File: src/rtl/ram_read_streamer.sv
// Burst read engine for the 64x8 RAM read port: issues addresses, tracks the
// two-cycle read latency with tags, and streams returned bytes through a FIFO.
module ram_read_streamer #(
  parameter int ADDR_W     = 6,
  parameter int DATA_W     = 8,
  parameter int FIFO_DEPTH = 4
) (
  input  logic              clk,
  input  logic              rst,
  input  logic              cmd_valid,
  output logic              cmd_ready,
  input  logic [ADDR_W-1:0] cmd_addr,
  input  logic [ADDR_W:0]   cmd_len,
  output logic [ADDR_W-1:0] ram_read_addr,
  input  logic [DATA_W-1:0] ram_q,
  output logic              m_valid,
  input  logic              m_ready,
  output logic [DATA_W-1:0] m_data,
  output logic              m_last,
  output logic              busy,
  output logic              done
);

  localparam int PW = (FIFO_DEPTH > 1) ? $clog2(FIFO_DEPTH) : 1;
  localparam int CW = $clog2(FIFO_DEPTH + 1);

  typedef enum logic [1:0] {IDLE, ISSUE, DRAIN} state_t;

  state_t            state_q;
  logic [ADDR_W-1:0] addr_q;
  logic [ADDR_W:0]   rem_q;
  logic              done_q;
  logic              s1_q, s1_last_q;
  logic              s2_q, s2_last_q;

  logic [DATA_W-1:0] fd_q [FIFO_DEPTH];
  logic              fl_q [FIFO_DEPTH];
  logic [PW-1:0]     wp_q, rp_q;
  logic [CW-1:0]     cnt_q, cnt_d;
  logic [CW:0]       credit;
  logic              issue, push, pop, last_hs;

  function automatic logic [PW-1:0] ptr_inc(input logic [PW-1:0] p);
    return (p == PW'(FIFO_DEPTH - 1)) ? '0 : p + PW'(1);
  endfunction

  // Reads in flight count against FIFO space so returns always fit.
  assign credit  = {1'b0, cnt_q} + (CW+1)'(s1_q) + (CW+1)'(s2_q);
  assign issue   = (state_q == ISSUE) && (credit < (CW+1)'(FIFO_DEPTH));
  assign push    = s2_q;
  assign m_valid = (cnt_q != '0);
  assign pop     = m_valid && m_ready;
  assign last_hs = pop && m_last;
  assign m_data  = fd_q[rp_q];
  assign m_last  = fl_q[rp_q];

  assign cmd_ready     = (state_q == IDLE) && !rst;
  assign busy          = (state_q != IDLE);
  assign done          = done_q;
  assign ram_read_addr = addr_q;

  always_comb begin
    cnt_d = cnt_q;
    if (push && !pop) cnt_d = cnt_q + CW'(1);
    else if (pop && !push) cnt_d = cnt_q - CW'(1);
  end

  always_ff @(posedge clk or posedge rst) begin
    if (rst) begin
      state_q   <= IDLE;
      addr_q    <= '0;
      rem_q     <= '0;
      done_q    <= 1'b0;
      s1_q      <= 1'b0;
      s1_last_q <= 1'b0;
      s2_q      <= 1'b0;
      s2_last_q <= 1'b0;
    end else begin
      done_q    <= 1'b0;
      s1_q      <= issue;
      s1_last_q <= issue && (rem_q == (ADDR_W+1)'(1));
      s2_q      <= s1_q;
      s2_last_q <= s1_last_q;
      unique case (state_q)
        IDLE: begin
          if (cmd_valid) begin
            if (cmd_len == '0) begin
              done_q <= 1'b1;
            end else begin
              addr_q  <= cmd_addr;
              rem_q   <= cmd_len;
              state_q <= ISSUE;
            end
          end
        end
        ISSUE: begin
          if (issue) begin
            addr_q <= addr_q + ADDR_W'(1);
            rem_q  <= rem_q - (ADDR_W+1)'(1);
            if (rem_q == (ADDR_W+1)'(1)) state_q <= DRAIN;
          end
        end
        DRAIN: begin
          if (last_hs) begin
            done_q  <= 1'b1;
            state_q <= IDLE;
          end
        end
        default: state_q <= IDLE;
      endcase
    end
  end

  always_ff @(posedge clk or posedge rst) begin
    if (rst) begin
      wp_q  <= '0;
      rp_q  <= '0;
      cnt_q <= '0;
      for (int i = 0; i < FIFO_DEPTH; i++) begin
        fd_q[i] <= '0;
        fl_q[i] <= 1'b0;
      end
    end else begin
      cnt_q <= cnt_d;
      if (push) begin
        fd_q[wp_q] <= ram_q;
        fl_q[wp_q] <= s2_last_q;
        wp_q       <= ptr_inc(wp_q);
      end
      if (pop) rp_q <= ptr_inc(rp_q);
    end
  end

  always @(posedge clk) begin
    if (!rst) assert (!(push && cnt_q == CW'(FIFO_DEPTH)));
  end

endmodule
File: config.mk
export PLATFORM = ihp-sg13g2
export DESIGN_NAME = ram_read_streamer
export DESIGN_NICKNAME = d
export VERILOG_FILES = /design/src/rtl/ram_read_streamer.sv
export SDC_FILE = /design/constraint.sdc
export NUM_CORES = 1
export LEC_CHECK = 0
export ABC_AREA = 1
export BUFFER_PORTS_ARGS = -buffer_cell sg13g2_buf_2
export CAP_MARGIN = 10
export CORE_MARGIN = 24
export CORE_UTILIZATION = 57
export DETAILED_ROUTE_END_ITERATION = 6
export MAX_ROUTING_LAYER = Metal4
export PLACE_DENSITY_LB_ADDON = 0.2
export SLEW_MARGIN = 20
export SYNTH_ARGS = -nofsm -noshare
export SYNTH_HDL_FRONTEND = slang
export SYNTH_SLANG_ARGS = --single-unit
export TNS_END_PERCENT = 5
File: constraint.sdc
create_clock -name clk -period 1.8 [get_ports clk]
set_input_delay 0.18 -clock clk [delete_from_list [all_inputs] [get_ports clk]]
set_output_delay 0.18 -clock clk [all_outputs]
set_load 0.005 [all_outputs]
Word-level counts from Yosys, hierarchy flattened
Index checks and enable logic that the tools add are counted.
{ "totals": {"regBits": 63, "input_bits": 25, "word_cells": 96} }
{ "op_classes": {"addsub": 8, "magnitude_cmp": 4, "n_eq_ne": 10, "mux": 34, "bitwise_logic": 2, "n_reduce_logical": 19} }
{ "ops": {"columns": ["operator", "n"], "rows": [
  ["$bwmux W32", 1],
  ["$mux W8", 3],
  ["$mux W7", 3],
  ["$mux W6", 3],
  ["$bmux W8 S2", 1],
  ["$demux W8 S2", 1],
  ["$mux W2", 7],
  ["$pmux W7 S2", 1],
  ["$pmux W6 S2", 1],
  ["$logic_and A1 B1 Y1", 8],
  ["$ne A2 B2 Y1 const B", 4],
  ["$eq A7 B1 Y1 const B", 1],
  ["$logic_not A7 Y1", 1],
  ["$sub A7 B1 Y7 const B", 1],
  ["$add A6 B1 Y6 const B", 1],
  ["$eq A2 B2 Y1 const B", 3],
  ["$ge A3 B3 Y1 const B", 2],
  ["$mux W1", 6],
  ["$mux W3", 2],
  ["$not A2 Y3", 2],
  ["$pmux W2 S3", 1],
  ["$reduce_bool A2 Y1", 3],
  ["$reduce_and A5 Y1", 1],
  ["$add A2 B1 Y2 const B", 2],
  ["16 further kinds", 18]
]} }

Longest topological paths before layout
Gate-level depths: netlist (run 1).
{ "depth": {"depth_word": 7, "ltp_mapped": 9} }

Worst setup path after synthesis (run 1)
No wires, ideal clock.
{ "synth_path": {"path_type": "register -> register", "from": "register state_q[0]", "to": "register addr_q[1], in the netlist ram_read_addr[1]", "setup_time_ns": 0.127, "t_arrival_ns": 0.769, "required_time_ns": 1.673, "slack_ns": 0.905, "stages_incl_launch_ff": 9, "path_buffers": 1, "synth_period_minus_slack_ns": 0.895, "path_cell_list": "dfrbpq_1 > inv_4 > nor2_2 > nand2_2 > nand2b_2 > nand2_2 > buf_8 > nand2_2 > o21ai_1"} }
{ "synth_between": {"elab_chain_len": 4} }
{ "synth_lines": {"columns": ["item", "line", "rtl"], "rows": [
  ["start: declaration", "29", "state_t state_q;"],
  ["start signal: assignment", "70", "state_q <= IDLE;"],
  ["start signal: assignment", "92", "state_q <= ISSUE;"],
  ["start signal: assignment", "100", "if (rem_q == (ADDR_W+1)'(1)) state_q <= DRAIN;"],
  ["$eq A2 B1 Y1", "49, 84", null],
  ["$logic_and A1 B1 Y1", "49", "assign issue = (state_q == ISSUE) && (credit < (CW+1)'(FIFO_DEPTH));"],
  ["$ne A2 B2 Y1 (no line)", null, null],
  ["$reduce_and A4 Y1 (no line)", null, null],
  ["end signal: assignment", "90", "addr_q <= cmd_addr;"],
  ["end signal: assignment", "98", "addr_q <= addr_q + ADDR_W'(1);"],
  ["end: declaration", "30", "logic [ADDR_W-1:0] addr_q;"]
]} }
Parallel ways exist; a longest one is shown, timed or not.
A chain may end at the register's enable or synchronous reset.

Worst setup path after layout (run 1)
{ "layout_path": {"from": "register rp_q[0]", "to": "output m_data[0]"} }
{ "layout_between": {"elab_chain_len": 4} }
{ "layout_lines": {"columns": ["item", "line", "rtl"], "rows": [
  ["start: declaration", "38", "logic [PW-1:0] wp_q, rp_q;"],
  ["start signal: assignment", "130", "if (pop) rp_q <= ptr_inc(rp_q);"],
  ["$not A2 Y3 (not written as such)", "54", "assign m_data = fd_q[rp_q];"],
  ["$bmux W8 S2", "54", null],
  ["$mux W8 (not written as such) (2 in a row)", "54", null],
  ["end: declaration", "18", "output logic [DATA_W-1:0] m_data,"]
]} }
No other way between the ends. The select of a mux whose other input is x is not followed.

==> results of run 1 <==
worst register-to-register path, stage delays in order (launching register included):
cell      delay [ns]
dfrbpq_1        0.21
inv_4           0.03
nor2_2          0.14
nand2_2         0.09
nand2b_2        0.13
nand2_2         0.04
buf_1           0.16
buf_1           0.22
nand2_1         0.08
nand2_1         0.04
nand2_1         0.04
layer usage:
metal	vias to the layer above	wire length, um	share of wire, %
Metal1	1444	-	-
Metal2	1194	5240	53
Metal3	57	4440	45
Metal4	0	244	2.5
Metal5	-	0	0
synthesized netlist by cell type:
cell type / n
nand2_1: 106
dfrbpq_1: 63
o21ai_1: 50
inv_1: 32
a21oi_1: 27
nor2_1: 24
nand3_1: 11
a22oi_1: 9
nand2_2: 8
nand2b_1: 7
nor2_2: 6
xnor2_1: 6
buf_1: 5
nor2b_1: 4
buf_2: 3
buf_4: 3
buf_8: 3
nor3_1: 3
inv_2: 2
nand4_1: 2
nor2b_2: 2
a21oi_2: 1
inv_4: 1
nand2b_2: 1
nor4_1: 1
xor2_1: 1
layout make-up:
cell class                 count  area, um^2  share of cell area (%)
sequential                    63        3090                    46.6
multi-input combinational    269        2310                    34.9
timing repair buffer          76         630                    9.51
clock buffer                  17         392                    5.92
clock inverter                 1        5.44                  0.0822
inverter                      35         200                    3.01
logic make-up (layout without fill, tap and decap cells):
| logic type | after synthesis | after routing | share of synthesized area, % |
|---|---|---|---|
| AND/OR/NAND/NOR | 175 | 175 | 24.2 |
| AO/OA/AOI/OAI | 87 | 87 | 14.0 |
| XOR/XNOR | 7 | 7 | 1.76 |
| flip-flops | 63 | 63 | 53.5 |
| buffers and inverters | 49 | 129 | 6.54 |
state kept, by name, indices dropped and copies added (netlist names):
name,flops
fd_q,32
rem_q,7
ram_read_addr,6
fl_q,4
cnt_q,3
rp_q,2
state_q,2
wp_q,2
done,1
push,1
s1_last_q,1
s1_q,1
s2_last_q,1
stage by stage:
| step | instance area, um^2 | cells | hold slack (ns) | utilization, % |
|---|---|---|---|---|
| detailed placement | 6220 | 443 | 0.189 | 65.6 |
| finish | 6620 | 461 | 0.0754 | 69.8 |
| global route | 6620 | 461 | 0.0665 | 69.8 |
| CTS | 6620 | 461 | 0.0642 | 69.8 |
| global placement | 6220 | 443 | 0.185 | 65.6 |
| floorplan | 5770 | 381 | 0.184 | - |
final timing paths:
path	depth (start not counted)	endpoint	start	slack [ns]
worst min-delay path	3	rem_q[0]$_DFFE_PP0P_	cmd_len[0]	0.08
worst max-delay path	5	m_data[0]	rp_q[0]$_DFFE_PP0P_	0.29
worst min register to register	0	s2_last_q$_DFF_PP0_	s1_last_q$_DFF_PP0_	0.20
max in group asynchronous	4	fd_q[5]$_DFFE_PP0P_	rst	1.11
worst max register to register	10	ram_read_addr[4]$_DFFE_PP0P_	state_q[0]$_DFFE_PP0P_	0.50
min in group asynchronous	2	cnt_q[1]$_DFFE_PP0P_	rst	0.19
power by group through the flow:
stage / clock network (mW) / registers (mW) / logic, mW
6_report: 1.05 / 3.04 / 1.71
5_1_grt: 1.13 / 3.10 / 1.93
4_1_cts: 1.06 / 3.04 / 1.72
3_5_place_dp: 0 / 3.06 / 1.71
3_3_place_gp: 0 / 3.05 / 1.67
2_1_floorplan: 0 / 2.96 / 1.28
==> metrics.cfg, run 1 <==
[grt]
grt.metal4_usage_pct = 0.146
grt_overflow = 0
grt_max_degree = 17
grt_busiest_layer = Metal2
grt_pass1_wl_um = 15700
gr-usage-metal2_pct = 16.0
grt_use_total_pct = 8.90
grt_pass1_vias = 2639
antenna_found_initial = 0
use_metal3_pct = 10.2

[route]
route.vias.total = 2695
drtIter0Drc = 170
wl_per_cell_um = 21.5
avgViaCountPerCell = 5.85
drtPass1Iterations = 4
drc_errors = 0
antenna_left = 0
wirelength_um = 9920

[die]
die_x_um = 149
dieHeight_um = 149
coreArea_mm2 = 0.00948
rows = 25
die_area_mm2 = 0.0221
start_util_pct = 60.9
ios = 44
tap_cells = 0

[pwr]
switching_share_pct = 28.8
ir_worst_vdd_mv = 11.9
internal-power_mw = 4.13
comb_power_share_pct = 29.5
total_power_mw = 5.79
pwr-share-seq_pct = 52.5
p_leak_nw = 216
switching_power_mw = 1.67
pwr-share-clk_pct = 18.1
power_density_mw_per_mm2 = 875

[timing]
rsz0062_at_grt = no
maxSlewHeadroom_pct = 89.4
drv_fanout = 1
final-max-slew-violation-count = 0
final.min_clock_period_ns = 1.51
hold_viol = 0
setup_viol = 0
fmax_mhz = 663
clock_skew_ns = 0.00681
fin_ws_ns = 0.292
worstMarginPinSlew_ns = 0.265
fin_setup_tns_ns = 0
timing.final.crit_share_pct = 83.8

[layout]
syn2layout_area_growth_pct = 14.7
antenna_cells = 0
fillers = 475
drive_above_1_share_pct = 17.6
layout_commonest_cell = nand2_1
most-common-layout-cells = 106 x nand2_1, 63 x dfrbpq_1, 50 x o21ai_1, 43 x buf_2
nets = 487

[clock_network]
cts_resized = 0
root_buffer = buf_4
htree_levels = 4
cts_setup_buffers = 0
clk_pin_slew_ns = 0.03
clkLatencyLatePin_ns = 0.33
postCtsHoldBufs = 0
cts_buffers = 17
tritoncts = done
numClockSinks = 63
clk_path_buf_depth = 2

[synth]
synth_warnings = 1
syn_inst = 381
ys_seq_area_share_pct = 53.5
synth_largest_area_cell = dfrbpq_1
synth.area.top_cells = dfrbpq_1 53%, nand2_1 13%, o21ai_1 7.9%
postSynthAreaPerCell_um2 = 15.1
yosysTopAreaCellShare_pct = 53.5
syn_nets = 406
syn_area_mm2 = 0.00577
synth.ff_latch_count = 63
ys_types = 26

[worst_setup_path]
required_ns = 1.62
slowest_delay_ns = 0.24
worstPathArrival_ns = 1.33
crit_path_frequent_cell = buf_1
crit_chain = buf_1 -> buf_1 -> a21oi_1 -> a22oi_1 -> buf_2
end_kind = output port
startpoint_type = flop
cp_max_fo = 8
crit_family = buffers and inverters
crit_type = reg -> out
cp_num_buf_inv = 3
crit_slowest_cell = dfrbpq_1

[min_path]
hold_path_class = in -> reg

[placed_design]
place_ws_ns = 0.509
place_hpwl_um = 7480
gp_congestion = 0.608
io_buffers = 43

[run_status]
failed_checks = max-fanout violations
status = finished, violations left

[flow_run]
cap_violations = 0

(Power assumes the default switching activity.)
==> inputs of run 2 (changes only) <==
- ABC_AREA: 1 -> 0
- clock period: 1.8 -> 1.5 ns (I/O delays scaled with it)
==> run 2 against run 1 <==
  * The run still ends with max-fanout violations unresolved
  * First-iteration DRC count rose by 2.4%
  * Register-to-register slack got worse by 0.26 ns
  * Utilization decreased by 1.8 points
  * Power rose by 27%
  * Area after synthesis shrank 6.0%
  * Global-route usage shrank 0.50 points
  * Synthesized cell count shrank 35%
  * Combinational power up 36%
  * Hold slack worse by 0.052 ns
  * Critical path type unchanged
  * Critical endpoint is now m_last
  * Highest routed layer unchanged
==> metrics.cfg, run 2 <==
[pwr]
internal-power_mw = 5.51
power_density_mw_per_mm2 = 1180
switching_share_pct = 25.2
comb_power_share_pct = 31.5
pwr-share-clk_pct = 16.8
pwr-share-seq_pct = 51.7
p_leak_nw = 226
total_power_mw = 7.37
switching_power_mw = 1.86
ir_worst_vdd_mv = 5.17

[synth]
synth.ff_latch_count = 63
synth_ff_type = dfrbpq_1
yosysTopAreaCellShare_pct = 56.9
syn_area_mm2 = 0.00542
synth_largest_area_cell = dfrbpq_1
synth.area.top_cells = dfrbpq_1 57%, mux2_1 12%, mux4_1 6.3%
syn_inst = 248
ys_top_cells_by_count = 63 x dfrbpq_1, 36 x mux2_1, 24 x o21ai_1
synth_warnings = 1
ys_seq_area_share_pct = 56.9
syn_nets = 273
ys_types = 33
postSynthAreaPerCell_um2 = 21.9
synth_most_common_cell = dfrbpq_1

[min_path]
hold_path_class = in -> reg
holdPathStages = 3
min_to = state_q[0]$_DFFE_PP0P_
hold_start = cmd_valid

[placed_design]
io_buffers = 43
gp_congestion = 0.616
place_ws_ns = 0.262
place_hpwl_um = 6790

[clock_network]
postCtsHoldBufs = 0
cts_setup_buffers = 0
clkLatencyLatePin_ns = 0.33
clk_path_buf_depth = 2
root_buffer = buf_4
htree_levels = 4
cts_buffers = 17
cts_resized = 0
tritoncts = done
numClockSinks = 63
clk_pin_slew_ns = 0.03

[run_status]
failed_checks = max-fanout violations
status = finished, violations left

[layout]
nets = 348
layout_commonest_cell = dfrbpq_1
syn2layout_area_growth_pct = 15.5
largest_reg_flops = 32
most-common-layout-cells = 63 x dfrbpq_1, 48 x buf_2, 36 x mux2_1, 24 x o21ai_1
antenna_cells = 0
drive_above_1_share_pct = 21.7
largest_register = fd_q
fin_util_pct = 68.0

[route]
wl_metal2_um = 5210
route.vias.total = 2051
avgViaCountPerCell = 6.37
drc_errors = 0
wirelength_um = 8860
antenna_left = 0
metal3_length_um = 3560
drtIter0Drc = 174
dr.max_layer_used = Metal4
drtPass1Iterations = 4
wl_per_cell_um = 27.5
dr_wl_metal4_um = 92

[timing]
fmax_mhz = 775
hold_viol = 0
setup_viol = 0
final-max-slew-violation-count = 0
worst_hold_slack_ns = 0.0235
clock_skew_ns = 0.00632
drv_fanout = 1
fin_setup_tns_ns = 0
rsz0062_at_grt = no
fin_ws_ns = 0.210
maxSlewHeadroom_pct = 88.0
timing.final.crit_share_pct = 86.0
worstMarginPinSlew_ns = 0.300
final.min_clock_period_ns = 1.29

[die]
dieHeight_um = 146
ios = 44
start_util_pct = 58.9
rows = 25
coreArea_mm2 = 0.00921
die_area_mm2 = 0.0212
tap_cells = 0
die_x_um = 146

[worst_setup_path]
worstPathArrival_ns = 1.14
crit_type = reg -> out
crit_chain = mux4_1 -> buf_2
required_ns = 1.35
end_kind = output port
startpoint_type = flop
slowest_delay_ns = 0.37
r2r_slack_ns = 0.24
reg2regPathDepth = 7
crit_slowest_cell = dfrbpq_1
cp_max_fo = 8
rr_endpoint = rem_q[0]$_DFFE_PP0P_
rr_startpoint = state_q[1]$_DFFE_PP0P_

[grt]
antenna_found_initial = 0
grt_overflow = 0
grt_max_degree = 17
grt_pass1_wl_um = 14300
grt_use_total_pct = 8.40
grt_pass1_vias = 2165

[flow_run]
cap_violations = 0

-- run 2: power by group through the flow --
| stage | Clock [mW] | Sequential [mW] | Combinational, mW |
|---|---|---|---|
| after CTS | 1.26 | 3.82 | 2.35 |
| after global routing | 1.34 | 3.90 | 2.55 |
| after detailed placement | 0 | 3.84 | 2.33 |
| after floorplan | 0 | 3.66 | 1.90 |
| final | 1.24 | 3.81 | 2.32 |
| after global placement | 0 | 3.82 | 2.28 |
-- run 2: kinds of logic after synthesis --
logic type	synth area share [%]
DFF	56.9
muxes	18.4
xor gates and xnor gates	1.87
buffers and inverters	3.58
AOI/OAI and AO/OA	8.16
and+or+nand+nor	11.1
-- run 2: worst max path at each step --
stage	from	endpoint	slack, ns	depth (start not counted)
CTS	rp_q[0]$_DFFE_PP0P_	m_last	0.18	2
global placement	cmd_len[2]	rem_q[0]$_DFFE_PP0P_	0.32	8
global route	rp_q[0]$_DFFE_PP0P_	m_last	0.11	2
floorplan	rst	cnt_q[0]$_DFFE_PP0P_	0.04	1
detailed placement	state_q[1]$_DFFE_PP0P_	rem_q[0]$_DFFE_PP0P_	0.26	7
finish	rp_q[0]$_DFFE_PP0P_	m_last	0.21	2
-- run 2: through the flow --
stage                     instance area, um^2  std cells
final                                    6270        322
after detailed placement                 5870        304
after floorplan                          5420        248
after global routing                     6270        322
after global placement                   5870        304
after CTS                                6270        322
-- run 2: metal layers --
metal,track usage [%],vias to the layer above
Metal5,-,-
Metal3,8.61,24
Metal2,16.5,932
Metal4,0,0
Metal1,-,1095
-- run 2: area by class of cell --
| cell class | count | area, um^2 |
|---|---|---|
| clock buffers | 17 | 392 |
| clock inverters | 1 | 5.44 |
| fillers | 428 | 2940 |
| inverters | 8 | 43.5 |
| multi-input cells | 164 | 2140 |
| flip-flops and latches | 63 | 3090 |
| repair buffers | 69 | 595 |
-- run 2: worst max-delay path: cells and delay by family (launching register included) --
family	cells	cell delay [ns]
buffers and inverters	1	0.10
DFF	1	0.37
muxes	1	0.34
